$ cat src/rtl/display_scan_if.sv
// ============================================================================
//  Module   : display_scan_if
//  Brief    : Code/control inputs and scan outputs of the multiplexed display.
//  Revision : 1.0
// ============================================================================
`default_nettype none

interface display_scan_if #(
  parameter int DIGITS = 8,
  parameter int CODE_W = 5
);
  localparam int NUM_W = $clog2(DIGITS);

  logic                     load;
  logic [DIGITS*CODE_W-1:0] dig_in;
  logic [DIGITS-1:0]        blank_in;
  logic [DIGITS-1:0]        blink_in;
  logic [3:0]               bright;
  logic [DIGITS-1:0]        an;
  logic [CODE_W-1:0]        code;
  logic [NUM_W-1:0]         num;
  logic                     frame_done;

  modport master (
    output load, dig_in, blank_in, blink_in, bright,
    input  an, code, num, frame_done
  );

  modport slave (
    input  load, dig_in, blank_in, blink_in, bright,
    output an, code, num, frame_done
  );
endinterface

`default_nettype wire

$ cat src/rtl/display_scan.sv
// ============================================================================
//  Module   : display_scan
//  Brief    : Double-buffered common-anode 7-segment scanner with blanking,
//             blinking, PWM brightness and one dead cycle per slot.
//  Revision : 1.0
// ============================================================================
`default_nettype none

module display_scan #(
  parameter int DIGITS       = 8,
  parameter int CODE_W       = 5,
  parameter int SCAN_DIV     = 1024,
  parameter int BLINK_FRAMES = 64
) (
  input  logic          clk,
  input  logic          rst_n,
  display_scan_if.slave bus
);

  localparam int NUM_W = $clog2(DIGITS);
  localparam int DIV_W = $clog2(SCAN_DIV);
  localparam int TH_W  = DIV_W + 1;
  localparam int FRM_W = (BLINK_FRAMES > 1) ? $clog2(BLINK_FRAMES) : 1;

  localparam logic [DIV_W-1:0] c_DIV_LAST = DIV_W'(SCAN_DIV - 1);
  localparam logic [NUM_W-1:0] c_IDX_LAST = NUM_W'(DIGITS - 1);
  localparam logic [FRM_W-1:0] c_FRM_LAST = FRM_W'(BLINK_FRAMES - 1);
  localparam logic [TH_W-1:0]  c_STEP     = TH_W'(SCAN_DIV / 16);

  // Scan timing state
  logic [DIV_W-1:0] r_div_cnt;
  logic [NUM_W-1:0] r_idx;
  logic [FRM_W-1:0] r_frm_cnt;
  logic             r_blink_ph;
  logic [3:0]       r_bright_s;

  // Shadow / active register banks
  logic                     r_pending;
  logic [DIGITS*CODE_W-1:0] r_sh_code;
  logic [DIGITS-1:0]        r_sh_blank;
  logic [DIGITS-1:0]        r_sh_blink;
  logic [DIGITS*CODE_W-1:0] r_act_code;
  logic [DIGITS-1:0]        r_act_blank;
  logic [DIGITS-1:0]        r_act_blink;

  // Registered outputs
  logic [DIGITS-1:0] r_an;
  logic [CODE_W-1:0] r_code;
  logic [NUM_W-1:0]  r_num;
  logic              r_frame_done;

  logic              w_slot_end;
  logic              w_frame_end;
  logic [TH_W-1:0]   w_thresh;
  logic              w_lit;
  logic [CODE_W-1:0] w_cur_code;
  logic [DIGITS-1:0] w_an_lit;

  always_comb begin
    w_slot_end  = (r_div_cnt == c_DIV_LAST);
    w_frame_end = w_slot_end && (r_idx == c_IDX_LAST);
    w_thresh    = (TH_W'(r_bright_s) + TH_W'(1)) * c_STEP;
    w_lit       = !r_act_blank[r_idx]
                  && !(r_act_blink[r_idx] && r_blink_ph)
                  && (r_div_cnt != '0)
                  && ({1'b0, r_div_cnt} < w_thresh);
    w_an_lit    = ~(DIGITS'(1) << r_idx);
    w_cur_code  = '0;
    for (int k = 0; k < DIGITS; k++) begin
      if (r_idx == NUM_W'(k)) begin
        w_cur_code = r_act_code[k*CODE_W +: CODE_W];
      end
    end
  end

  // Prescaler, slot index, blink frame counter and per-slot brightness sample
  always_ff @(posedge clk or negedge rst_n) begin
    if (!rst_n) begin
      r_div_cnt  <= '0;
      r_idx      <= '0;
      r_frm_cnt  <= '0;
      r_blink_ph <= 1'b0;
      r_bright_s <= '0;
    end else begin
      if (r_div_cnt == '0) begin
        r_bright_s <= bus.bright;
      end
      if (w_slot_end) begin
        r_div_cnt <= '0;
        r_idx     <= (r_idx == c_IDX_LAST) ? '0 : r_idx + NUM_W'(1);
      end else begin
        r_div_cnt <= r_div_cnt + DIV_W'(1);
      end
      if (w_frame_end) begin
        if (r_frm_cnt == c_FRM_LAST) begin
          r_frm_cnt  <= '0;
          r_blink_ph <= ~r_blink_ph;
        end else begin
          r_frm_cnt <= r_frm_cnt + FRM_W'(1);
        end
      end
    end
  end

  // Active bank only changes on the frame boundary so a frame never mixes data;
  // a load on the boundary itself bypasses the shadow.
  always_ff @(posedge clk or negedge rst_n) begin
    if (!rst_n) begin
      r_pending   <= 1'b0;
      r_sh_code   <= '0;
      r_sh_blank  <= '1;
      r_sh_blink  <= '0;
      r_act_code  <= '0;
      r_act_blank <= '1;
      r_act_blink <= '0;
    end else begin
      if (bus.load) begin
        r_sh_code  <= bus.dig_in;
        r_sh_blank <= bus.blank_in;
        r_sh_blink <= bus.blink_in;
      end
      if (w_frame_end) begin
        r_pending <= 1'b0;
        if (bus.load) begin
          r_act_code  <= bus.dig_in;
          r_act_blank <= bus.blank_in;
          r_act_blink <= bus.blink_in;
        end else if (r_pending) begin
          r_act_code  <= r_sh_code;
          r_act_blank <= r_sh_blank;
          r_act_blink <= r_sh_blink;
        end
      end else if (bus.load) begin
        r_pending <= 1'b1;
      end
    end
  end

  always_ff @(posedge clk or negedge rst_n) begin
    if (!rst_n) begin
      r_an         <= '1;
      r_code       <= '0;
      r_num        <= '0;
      r_frame_done <= 1'b0;
    end else begin
      r_an         <= w_lit ? w_an_lit : '1;
      r_code       <= w_lit ? w_cur_code : '0;
      r_num        <= r_idx;
      r_frame_done <= w_frame_end;
    end
  end

  assign bus.an         = r_an;
  assign bus.code       = r_code;
  assign bus.num        = r_num;
  assign bus.frame_done = r_frame_done;

endmodule

`default_nettype wire

$ cat src/flat_wrapper.sv
// flat-port wrapper written by rule: the top's interface ports become plain ports
module display_scan_flat 
#(
  parameter int DIGITS       = 8,
  parameter int CODE_W       = 5,
  parameter int SCAN_DIV     = 1024,
  parameter int BLINK_FRAMES = 64
)
  (clk, rst_n, bus_load, bus_dig_in, bus_blank_in, bus_blink_in, bus_bright, bus_an, bus_code, bus_num, bus_frame_done);
  display_scan_if #(.DIGITS(DIGITS), .CODE_W(CODE_W)) bus_i ();
  input  logic clk;
  input  logic rst_n;
  input wire logic [$bits(bus_i.load)-1:0] bus_load;
  input wire logic [$bits(bus_i.dig_in)-1:0] bus_dig_in;
  input wire logic [$bits(bus_i.blank_in)-1:0] bus_blank_in;
  input wire logic [$bits(bus_i.blink_in)-1:0] bus_blink_in;
  input wire logic [$bits(bus_i.bright)-1:0] bus_bright;
  output wire logic [$bits(bus_i.an)-1:0] bus_an;
  output wire logic [$bits(bus_i.code)-1:0] bus_code;
  output wire logic [$bits(bus_i.num)-1:0] bus_num;
  output wire logic [$bits(bus_i.frame_done)-1:0] bus_frame_done;
  assign bus_i.load = bus_load;
  assign bus_i.dig_in = bus_dig_in;
  assign bus_i.blank_in = bus_blank_in;
  assign bus_i.blink_in = bus_blink_in;
  assign bus_i.bright = bus_bright;
  assign bus_an = bus_i.an;
  assign bus_code = bus_i.code;
  assign bus_num = bus_i.num;
  assign bus_frame_done = bus_i.frame_done;
  display_scan #(.DIGITS(DIGITS), .CODE_W(CODE_W), .SCAN_DIV(SCAN_DIV), .BLINK_FRAMES(BLINK_FRAMES)) u_core (.clk(clk), .rst_n(rst_n), .bus(bus_i));
endmodule
$ cat config.mk
export PLATFORM = ihp-sg13g2
export DESIGN_NAME = display_scan_flat
export DESIGN_NICKNAME = d
export VERILOG_FILES = /design/src/rtl/display_scan_if.sv /design/src/rtl/display_scan.sv /design/src/flat_wrapper.sv
export SDC_FILE = /design/constraint.sdc
export NUM_CORES = 1
export LEC_CHECK = 0
export ABC_AREA = 0
export BUFFER_PORTS_ARGS = -buffer_cell sg13g2_buf_4
export CORE_ASPECT_RATIO = 1.75
export CORE_MARGIN = 20
export CORE_UTILIZATION = 45
export CTS_BUF_LIST = sg13g2_buf_4
export DETAILED_ROUTE_END_ITERATION = 16
export PLACE_DENSITY = 0.7
export SETUP_SLACK_MARGIN = 0.2
export SKIP_CTS_REPAIR_TIMING = 1
export SLEW_MARGIN = 0
export SYNTH_ARGS = -nofsm -noshare
export SYNTH_HDL_FRONTEND = slang
export SYNTH_SLANG_ARGS = --single-unit
$ cat constraint.sdc
create_clock -name clk -period 2.6 [get_ports clk]
set_input_delay 0.52 -clock clk [delete_from_list [all_inputs] [get_ports clk]]
set_output_delay 0.52 -clock clk [all_outputs]
set_load 0.05 [all_outputs]
# After elaboration in Yosys (flattened, before gate mapping)
# Index checks and enable logic that the tools add are counted.
dict set report classes {
  eq_ne 9
  add_sub_neg 4
  reduce_logical 14
  shift 1
  n_lt_le_gt_ge 2
  bitwise_logic 2
  mux 25
}
# cell n
set ops {}
lappend ops {{$mux W40} 2}
lappend ops {{$mux W5} 9}
lappend ops {{$mux W8} 5}
lappend ops {{$eq A3 B3 Y1 const B} 4}
lappend ops {{$lt A10 B11 Y1} 1}
lappend ops {{$add A10 B1 Y10 const B} 1}
lappend ops {{$eq A10 B10 Y1 const B} 1}
lappend ops {{$logic_not A10 Y1} 1}
lappend ops {{$mux W10} 1}
lappend ops {{$reduce_bool A10 Y1} 1}
lappend ops {{$not A8 Y8} 1}
lappend ops {{$shl A1 B3 Y8 const A} 1}
lappend ops {{$add A6 B1 Y6 const B} 1}
lappend ops {{$bmux W1 S3} 2}
lappend ops {{$eq A3 B2 Y1 const B} 2}
lappend ops {{$eq A6 B6 Y1 const B} 1}
lappend ops {{$mux W6} 1}
lappend ops {{$add A4 B1 Y5 const B} 1}
lappend ops {{$logic_and A1 B1 Y1} 5}
lappend ops {{$lt A3 B4 Y1 const B} 1}
lappend ops {{$mux W1} 4}
lappend ops {{$reduce_and A2 Y1} 2}
lappend ops {{$reduce_bool A2 Y1} 2}
lappend ops {{$add A3 B1 Y3 const B} 1}
lappend ops {{5 further kinds} 6}
dict set report word_totals {
  wordCells 73
  reg_bits 154
  inputBits 63
  output_inout_bits 17
}

# Logic depth before layout (Yosys ltp)
# Gate-level depths: netlist of the first run.
dict set report logic_depth {
  depth_word 10
  ltp_mapped 10
  mapped_depth_nobuf 5
}

# Worst setup path after synthesis of the first run
# OpenSTA, ideal clock, no wires.
dict set report synth_path {
  path_type {flip-flop to flip-flop}
  startpoint {reg u_core.r_div_cnt[0]}
  endpoint {reg u_core.r_act_blank[7]}
  path_buffers 5
  period_less_slack_ps 1349
  arrival_time_ps 1231
  setup_time_ps 118
  t_required_ps 2482
  path_stages_with_launch 11
  path_slack_ps 1251
  path_cell_list {dfrbpq_1 buf_8 nand4_1 buf_4 nor3_2 and4_1 buf_8 nand2b_2 buf_8 buf_16 mux2_1}
}
dict set report synth_via {
  elab_chain_cells 3
}
# item line
set synth_rtl {}
lappend synth_rtl {{from (decl)} display_scan.sv:31} ;# logic [DIV_W-1:0] r_div_cnt;
lappend synth_rtl {{from (signal assigned)} display_scan.sv:92} ;# r_div_cnt <= r_div_cnt + DIV_W'(1);
lappend synth_rtl {{$eq A10 B10 Y1} display_scan.sv:60} ;# w_slot_end = (r_div_cnt == c_DIV_LAST);
lappend synth_rtl {{$logic_and A1 B1 Y1} display_scan.sv:61} ;# w_frame_end = w_slot_end && (r_idx == c_IDX_LAST);
lappend synth_rtl {{named net u_core.w_frame_end} display_scan.sv:53} ;# logic w_frame_end;
lappend synth_rtl {{$reduce_and A2 Y1 (no line)} n/a}
lappend synth_rtl {{to (signal assigned)} display_scan.sv:126} ;# r_act_blank <= bus.blank_in;
lappend synth_rtl {{to (signal assigned)} display_scan.sv:130} ;# r_act_blank <= r_sh_blank;
lappend synth_rtl {{to (decl)} display_scan.sv:43} ;# logic [DIGITS-1:0] r_act_blank;
# The timed path passes the listed nets, and every way through them passes these cells.
# A chain may end at the register's enable or synchronous reset.

# Worst setup path in the final report of the first run
dict set report layout_path {
  startpoint {reg u_core.r_div_cnt[0]}
  endpoint {reg u_core.r_act_code[34]}
}
dict set report layout_via {
  elab_chain_cells 3
}
# item line
set layout_rtl {}
lappend layout_rtl {{$eq A10 B10 Y1} display_scan.sv:60}
lappend layout_rtl {{$logic_and A1 B1 Y1} display_scan.sv:61}
lappend layout_rtl {{$reduce_and A2 Y1 (no line)} n/a}
lappend layout_rtl {{to (signal assigned)} display_scan.sv:125} ;# r_act_code <= bus.dig_in;
lappend layout_rtl {{to (signal assigned)} display_scan.sv:129} ;# r_act_code <= r_sh_code;
lappend layout_rtl {{to (decl)} display_scan.sv:42} ;# logic [DIGITS*CODE_W-1:0] r_act_code;
# No other way between the ends.

==> impl_results.md, run 1 <==
* Clock Skew at approximately 11 ps
* Hold Violations, Final at 0
* FF/Latch Area at about 0.0075 mm²
* Effective utilization at floorplan at 0.4635
* Metal4 routed WL at between 300 and 400 µm
* Syn-to-layout area delta at 16.06%
* WL per Instance at roughly 32 µm
* Clk root buf: buf_4
* Slew Limit Headroom at 0.8359
* N_taps at 0
* I/O Pins at 80
* Post-synth net total at slightly above 500
* Register area share after synthesis at 0.6422
* Row cnt at 55
* Clock latency at the later pin of the worst-skew pair at between 300 and 400 ps
* Fin nets at 679
* First-pass GRT wire length at roughly 30000 µm
* Multi-input logic area at around 0.0037 mm²
* Worst Slack Setup Final at ~730 ps
* GPL Wtd Cong at approximately 0.52
* Detailed Place HPWL at ~15000 µm
* Area share of the largest cell type after synthesis at 0.6422
* Clock Pin Slew Worst Setup and Hold Paths at roughly 40 ps
* Core area at between 0.02 and 0.03 mm²
* Die area at between 0.04 and 0.05 mm²
* Vias in the first global route at around 4400
* CP required at roughly 2900 ps
* Remaining DRCs at 0
* Pleak at between 800 and 900 nW
* Failing checks: fanout limit
* Ant diodes at 0
* RSZ-0062 raised after global routing: no
* Setup-failing EPs final at 0
* Share of cells above drive strength 1 at 0.2097
* WP data arrival at 2130 ps
* Buffers on Ports at between 70 and 80
* Metal2 wire length at 11150 µm
* Prevailing post-synth register cell: dfrbpq_1
* DR vias at 3960
* Initial antenna violation count at 0
* DRT Pass-1 Iters at 4
* Count leader, synth: dfrbpq_1
* Post-synth top cells: dfrbpq_1, mux2_1, inv_1
* Critical Path Source Type: flip-flop
* Vias per inst at approximately 6.4
* Max-fanout violation count at 1
* Tcrit/Tclk final at 0.7190
* Die height at between 200 and 300 µm
* CTS tree: built
* Pin count of the biggest net entering global routing at 17
* Worst hold margin at 249.5 ps
* Placed Instances at 565
* CP Capture Type: flip-flop
* Worst min path class: reg2reg
* Layout Cells excl Fill at 620
* Slew @ Worst Pin at just over 400 ps
* Flops & latches, synth at ~150
* Syn avg cell area at approximately 26 µm²
* Final ANT Viol Nets at 0
* Max_cap viols at 0
* Yosys top cell by area: dfrbpq_1
* Gr usage total at 0.06755
* H-tree Lvls at 5
* CTS buffer count at between 40 and 50
* Die X at between 150 and 200 µm
* Worst slack, placed at roughly 730 ps
* Routed wire length at 19870 µm
* Total Power at 4.733 mW
* Filler cells at approximately 1300
* CP Max Fanout at 8
* Pwr Density at around 350 mW/mm²
* Slew Limit Fails at 0
* Kind of critical path: reg2reg
* Max frequency at between 0.5 and 0.6 GHz
* Metal3 routed WL at around 8300 µm
* YS warnings at 1
* CTS Buffer Depth at 3
* Cells after Synth at between 400 and 500
* Area contributors post-synth: dfrbpq_1, mux2_1, mux4_1
* Post-Syn Area at between 0.01 and 0.015 mm²
* DRT iter0 DRCs at 232
* Global route total overflow at 0
* Setup TNS at 0 ps
* Fin crit period at between 1500 and 2000 ps
* Distinct cell type count after synthesis at 32
* Maximum vdd drop at roughly 3.4 mV
* Status: finished, violations left
* Clock net sink count at 154
-- area by class of cell --
| class | instances | share of cell area |
|---|---|---|
| Multi-Input combinational cell | 256 | 0.2701 |
| Timing Repair Buffer | 136 | 0.1144 |
| Clock inverter | 6 | 0.002395 |
| Inverter | 19 | 0.007585 |
| Sequential cell | 154 | 0.5533 |
| Clock buffer | 49 | 0.05216 |
-- worst max-delay path, stage by stage (launching register included) --
cell and delay, ps:
dfrbpq_1 240, nand4_1 310, nor3_2 220, and4_1 270, nand2b_2 130, buf_1 200, buf_1 210, mux2_1 170
-- power by group --
group / internal [mW] / switching [mW]
Clock: 0.694 / 0.577
Sequential: 3.26 / 0.0151
Combinational: 0.0990 / 0.0863
Total: 4.05 / 0.679
-- sequential cells by signal, summed over array words and instances, names as in the netlist --
register and cells:
u_core.bus.an 8, u_core.bus.code 5, u_core.bus.frame_done 1, u_core.bus.num 3, u_core.r_act_blank 8, u_core.r_act_blink 8, u_core.r_act_code 40, u_core.r_blink_ph 1
u_core.r_bright_s 4, u_core.r_div_cnt 10, u_core.r_frm_cnt 6, u_core.r_idx 3, u_core.r_pending 1, u_core.r_sh_blank 8, u_core.r_sh_blink 8, u_core.r_sh_code 40
-- path summary, 6_finish.rpt --
| kind | startpoint | to | slack (ps) | cells past startpoint |
|---|---|---|---|---|
| max | u_core.r_div_cnt[0]$_DFF_PN0_ | u_core.r_act_code[34]$_DFFE_PN0P_ | 730 | 7 |
| max in group asynchronous | rst_n | u_core.r_sh_blink[0]$_DFFE_PN0P_ | 1530 | 4 |
| max reg2reg | u_core.r_div_cnt[0]$_DFF_PN0_ | u_core.r_act_code[34]$_DFFE_PN0P_ | 730 | 7 |
| min | u_core.r_idx[2]$_DFFE_PN0P_ | u_core.bus.num[2]$_DFF_PN0_ | 250 | 0 |
| min reg2reg | u_core.r_idx[2]$_DFFE_PN0P_ | u_core.bus.num[2]$_DFF_PN0_ | 250 | 0 |
| min in group asynchronous | rst_n | u_core.r_sh_code[29]$_DFFE_PN0P_ | 450 | 2 |
-- cell usage in the layout (no fill, tap or decap), drive strengths merged --
cell      n
a21o      3
a21oi    14
a221oi    3
a22oi     5
and2      5
and3      8
and4      2
buf     185
dfrbpq  154
inv      25
mux2    112
mux4      6
nand2    16
nand2b    8
nand3     3
nand4     9
nor2     17
nor2b     8
nor3      3
nor4      3
o21ai     6
or2       2
or3       3
or4       1
xnor2    14
xor2      5
-- per-layer routing --
metal   GRT usage  part of all wire  up-vias
Metal1          -                 -     2042
Metal2     0.1778              0.56     1853
Metal3     0.1001              0.42       65
Metal4  0.0008730             0.020        0
Metal5          0                 0        -
-- per-stage QoR --
step | cell area, µm² | utilization
after global placement | 12890 | 0.5086
after floorplan | 11750 | -
after detailed placement | 12890 | 0.5086
after global routing | 13640 | 0.5379
after CTS | 13640 | 0.5379
final | 13640 | 0.5379
-- logic make-up (layout without fill, tap and decap cells) --
kind of cell | after synthesis | count (layout) | share of synthesized area
AOI/OAI and AO/OA | 31 | 31 | 0.02701
xor gates and xnor gates | 19 | 19 | 0.02348
buffers and inverters | 46 | 210 | 0.04433
DFF | 154 | 154 | 0.6422
muxes | 118 | 118 | 0.1924
and+or+nand+nor | 88 | 88 | 0.07058
Note: power is estimated with default switching activity, not from simulation.
==> run 2: changes to the inputs <==
Clock period 2.6 ns to 1.96 ns, I/O delays scaled along.
==> run 2 against run 1 <==
Against the previous run:
- the flow still finishes with violations (fanout limit)
- clock power is 34% higher
- global-route usage is 0.058 points higher
- register-to-register slack worse by 360 ps
- worst hold slack worse by 85 ps
- first-iteration DRC count decreased by 3.0%
- final area is 0.52% higher
- die area is the same
- sequential power increased by 33%
- clock-buffer cell count did not move
- worst setup slack got worse by 360 ps
- sequential cell count did not move
- sequential share of layout area fell by 0.29 points
- highest routed layer unchanged
==> impl_results.md, run 2 (synthesis gave the netlist of run 1 again) <==
* Status: finished, violations left
* Failing checks: fanout limit
* Reg2Reg Depth at 7
* Vias per inst at roughly 6.3
* Critical Path Source Type: flip-flop
* Die area at about 0.041 mm²
* Share of cells above drive strength 1 at 0.2201
* Worst min path class: in2reg
* Detailed Place HPWL at roughly 15000 µm
* WP data arrival at between 1500 and 2000 ps
* Gr usage total at 0.06812
* CTS tree: built
* DRT Pass-1 Iters at 4
* DRT iter0 DRCs at roughly 230
* Max frequency at around 0.63 GHz
* Core area at 0.02535 mm²
* Commonest non-fill, non-tap cell in the layout: dfrbpq_1
* Fin crit period at 1590 ps
* Clock latency at the later pin of the worst-skew pair at about 390 ps
* Setup-failing EPs final at 0
* Remaining DRCs at 0
* Internal reg-to-reg setup slack at 370 ps
* WL per Instance at about 32 µm
* Slew @ Worst Pin at around 370 ps
* Die height at 253.7 µm
* Clk root buf: buf_4
* Maximum vdd drop at between 4 and 5 mV
* CP required at 2220 ps
* Clock Pin Slew Worst Setup and Hold Paths at ~40 ps
* Die X at 162.1 µm
* Kind of critical path: reg2reg
* Global route total overflow at 0
* Effective utilization at floorplan at 0.4635
* Routed wire length at 19950 µm
* Pleak at between 800 and 900 nW
* Worst Hold Depth at 3
* Initial antenna violation count at 0
* Filler cells at between 1000 and 1500
* Slew Limit Fails at 0
* Slew Limit Headroom at 0.8524
* Setup TNS at 0 ps
* Clock Skew at around 9.8 ps
* Max_cap viols at 0
* Final ANT Viol Nets at 0
* I/O Pins at 80
* CP Capture Type: flip-flop
* Clock net sink count at 154
* CP Max Fanout at 8
* Ant diodes at 0
* H-tree Lvls at 5
* Total Power at 6.295 mW
* Buffers on Ports at approximately 80
* Fin nets at 686
* Worst slack, placed at roughly 260 ps
* DR vias at around 4000
* Hold Violations, Final at 0
* Tcrit/Tclk final at 0.8110
* Row cnt at between 50 and 60
* CTS buffer count at 49
* GPL Wtd Cong at between 0.5 and 0.6
* Vias in the first global route at ~4500
* Most frequent cells in the layout: dfrbpq_1, buf_4, mux2_1, buf_1, inv_1
* Largest regs: u_core.r_act_code: 40 flops, u_core.r_sh_code: 40 flops, u_core.r_div_cnt: 10 flops
* First-pass GRT wire length at just over 30000 µm
* Syn-to-layout area delta at 16.66%
* CTS Buffer Depth at 3
* Max-fanout violation count at 1
* RSZ-0062 raised after global routing: no
* Worst Slack Setup Final at between 300 and 400 ps
* Pin count of the biggest net entering global routing at 17
* N_taps at 0
* Pwr Density at between 400 and 500 mW/mm²
run 2: changes by cell type in the layout (fill, tap and decap cells not counted), sizes merged:
cell / delta
buf: +7
run 2: critical path, stage by stage, from the launching register on:
cell      delay (ps)
dfrbpq_1         240
buf_1            170
buf_1            180
and4_1           240
nand2b_2         100
buf_1            150
buf_1            210
mux2_1           180
run 2: routing by layer:
layer | GRT usage | routed length (µm) | vias to the layer above
Metal1 | - | - | 2061
Metal2 | 0.1782 | 11200 | 1825
Metal3 | 0.1009 | 8339 | 63
Metal4 | 0.002073 | 419 | 0
Metal5 | 0 | 0 | -
run 2: through the flow:
stage	utilization	hold slack, ps	instances	cell area, µm²
floorplan	-	191.1	456	11750
global placement	0.5105	272.0	569	12940
detailed placement	0.5105	276.0	569	12940
CTS	0.5399	146.4	624	13680
global route	0.5407	128.3	627	13710
finish	0.5407	164.5	627	13710
run 2: final cells by class:
type | count | area [µm²] | area share
clock inverter | 6 | 32.66 | 0.002383
multi-input combinational | 256 | 3683 | 0.2687
inverter | 19 | 103.4 | 0.007546
clock buffer | 49 | 711.2 | 0.05189
timing repair buffer | 143 | 1631 | 0.1190
sequential | 154 | 7544 | 0.5504
run 2: worst paths after layout:
path	startpoint	to
worst max-delay path	u_core.r_idx[0]$_DFFE_PN0P_	u_core.r_act_blink[4]$_DFFE_PN0P_
worst min-delay path	bus_bright[0]	u_core.r_bright_s[0]$_DFFE_PN0P_
worst max register to register	u_core.r_idx[0]$_DFFE_PN0P_	u_core.r_act_blink[4]$_DFFE_PN0P_
worst min register to register	u_core.r_frm_cnt[1]$_DFFE_PN0P_	u_core.r_frm_cnt[1]$_DFFE_PN0P_
max in group asynchronous	rst_n	u_core.r_bright_s[1]$_DFFE_PN0P_
min in group asynchronous	rst_n	u_core.r_act_code[21]$_DFFE_PN0P_
run 2: report_power, final:
group | switching (mW) | internal (mW)
logic | 0.115 | 0.133
clock network | 0.780 | 0.921
registers | 0.0200 | 4.33
==> run 3: changes to the inputs <==
Settings changed: ABC_AREA 0 to 1.
Clock period 1.96 ns to 1.5 ns, I/O delays scaled along.
==> run 3 against run 2 <==
Against the previous run:
- the flow still finishes with violations (fanout limit)
- critical endpoint is now u_core.r_act_blink[7]$_DFFE_PN0P_
- register-to-register slack worse by 350 ps
- cell count is 30% higher
- sequential power grew 31%
- final area up 8.2%
- non-clock buffer count is 47 higher
- first-iteration DRC count rose by 47%
- combinational power rose by 35%
- worst hold slack lost 77 ps
- wire length increased by 17%
- largest cell class unchanged
- critical path depth is 2 higher
- synthesized area increased by 1.7%
- global-route usage up 0.82 points
==> impl_results.md, run 3 <==
* Gr usage total at 0.07628
* YS warnings at 1
* Yosys top cell by area: dfrbpq_1
* Max-fanout violation count at 1
* Post-synth top cells: dfrbpq_1, nand2_1, nand4_1
* Critical-path top delay cell: dfrbpq_2
* Setup TNS at 0 ps
* Highest Signal Layer: Metal5
* Remaining DRCs at 0
* Die height at approximately 260 µm
* Clock Pin Slew Worst Setup and Hold Paths at ~40 ps
* Pin count of the biggest net entering global routing at 17
* DRT Pass-1 Iters at 4
* Max_cap viols at 0
* CP Max Fanout at 8
* CP Capture Type: flip-flop
* First-pass GRT wire length at ~36000 µm
* Filler cells at 1350
* Slew Limit Headroom at 0.8978
* Metal3 routed WL at 9722 µm
* Critical Path Source Type: flip-flop
* Post-synth net total at around 670
* Syn avg cell area at between 15 and 20 µm²
* Clock Skew at between 10 and 15 ps
* Distinct cell type count after synthesis at 24
* H-tree Lvls at 5
* Worst r2r src: u_core.r_div_cnt[0]$_DFF_PN0_
* Metal2 wire length at about 13000 µm
* Core area at approximately 0.026 mm²
* Slowest stage delay, CP at 200 ps
* Crit path launch: u_core.r_div_cnt[0]$_DFF_PN0_
* Final ANT Viol Nets at 0
* Effective utilization at floorplan at 0.4592
* Worst min path class: in2reg
* Pwr Density at 554.3 mW/mm²
* Clock net sink count at ~150
* Slew @ Worst Pin at between 200 and 300 ps
* Die X at around 160 µm
* Slew Limit Fails at 0
* Clock latency at the later pin of the worst-skew pair at roughly 400 ps
* N_taps at 0
* Global route total overflow at 0
* CTS buffer count at a little under 50
* CTS tree: built
* Largest regs: u_core.r_act_code: 40 flops, u_core.r_sh_code: 40 flops, u_core.r_div_cnt: 10 flops
* Ant diodes at 0
* Area contributors post-synth: dfrbpq_1, nand2_1, mux2_1
* Initial antenna violation count at 0
* Max frequency at ~0.68 GHz
* Clk root buf: buf_4
* Row cnt at 56
* Die area at approximately 0.042 mm²
* Tcrit/Tclk final at 0.9876
* WL per Instance at between 20 and 30 µm
* Maximum vdd drop at between 7 and 8 mV
* Detailed Place HPWL at 17640 µm
* Routed wire length at 23400 µm
* Area share of the largest cell type after synthesis at 0.6317
* Syn-to-layout area delta at 24.18%
* Share of cells above drive strength 1 at 0.2733
* Fin nets at 875
* Count leader, synth: dfrbpq_1
* Hold Violations, Final at 0
* Final core occ at 0.5702
* Cells after Synth at 610
* GPL Wtd Cong at slightly above 0.5
* I/O Pins at 80
* Register area share after synthesis at 0.6317
* Pleak at 799.3 nW
* CP Cell Sequence: nand3_1 > nor3_2 > nand4_1 > nor3_2 > nand3_1 > buf_8 > buf_4 > nand2_1 > nand2_1
* Post-Syn Area at about 0.012 mm²
* Commonest non-fill, non-tap cell in the layout: dfrbpq_1
* Flops & latches, synth at roughly 150
* Failing checks: fanout limit
* Status: finished, violations left
* Fin crit period at around 1500 ps
* Min-delay src: bus_blank_in[6]
* Critical path's top delay family: simple AND/OR/NAND/NOR gates
* Buffers on Ports at 79
* Buf/Inv on CP at 2
* CP required at 1760 ps
* Metal4 routed WL at ~1100 µm
* Vias in the first global route at about 5400
* CTS Buffer Depth at 3
* DRT iter0 DRCs at 330
* Vias per inst at roughly 6.4
* Most frequent cells in the layout: dfrbpq_1, buf_4, nand2_1, buf_1, nand4_1
* DR vias at between 5000 and 6000
* WP data arrival at roughly 1700 ps
* Setup-failing EPs final at 0
* RSZ-0062 raised after global routing: yes
* Kind of critical path: reg2reg
* Prevailing post-synth register cell: dfrbpq_1
## run 3: per-layer routing
layer,global-route usage,vias to the layer above
Metal5,0,-
Metal4,0.001836,2
Metal3,0.1130,183
Metal2,0.1998,2405
Metal1,-,2613
## run 3: worst paths after layout
path                                                     end  slack (ps)  cells past startpoint
max                        u_core.r_act_blink[7]$_DFFE_PN0P_          20                      9
min                         u_core.r_sh_blank[6]$_DFFE_PN1P_          90                      2
max reg2reg                u_core.r_act_blink[7]$_DFFE_PN0P_          20                      9
min reg2reg                      u_core.bus.num[1]$_DFF_PN0_         260                      0
max in group asynchronous        u_core.bus.num[2]$_DFF_PN0_         650                      5
min in group asynchronous   u_core.r_sh_blank[3]$_DFFE_PN1P_         160                      1
## run 3: cell families (layout without fill, tap and decap cells)
kind of cell | after synthesis | after routing | synth area share
mux | 50 | 50 | 0.07596
compound gates | 48 | 48 | 0.03958
simple gates | 268 | 268 | 0.1900
xor+xnor | 14 | 14 | 0.01701
buf+inv | 76 | 282 | 0.04573
flops | 154 | 154 | 0.6317
## run 3: final cells by class
type | instances | area (µm²) | area share
clock buffer | 49 | 711.2 | 0.04795
timing repair buffer | 190 | 2304 | 0.1554
inverter | 37 | 203.2 | 0.01370
multi-input combinational | 380 | 4028 | 0.2716
sequential | 154 | 7553 | 0.5092
clock inverter | 6 | 32.66 | 0.002202
## run 3: where the power goes
group          total [mW]  switching [mW]  internal (mW)
Combinational       0.334           0.155          0.179
Clock                2.21            1.01           1.20
Sequential           5.68          0.0250           5.65
## run 3: through the flow
stage	hold slack [ps]	power, mW	area, µm²	std cells	setup WS (ps)
2_1_floorplan	191.1	5.859	11940	610	194.9
3_3_place_gp	237.7	6.062	13540	745	124.4
3_5_place_dp	254.9	6.074	13550	746	49.21
4_1_cts	66.81	8.244	14290	801	16.27
5_1_grt	47.48	8.471	14830	816	-67.24
6_report	87.53	8.222	14830	816	18.59
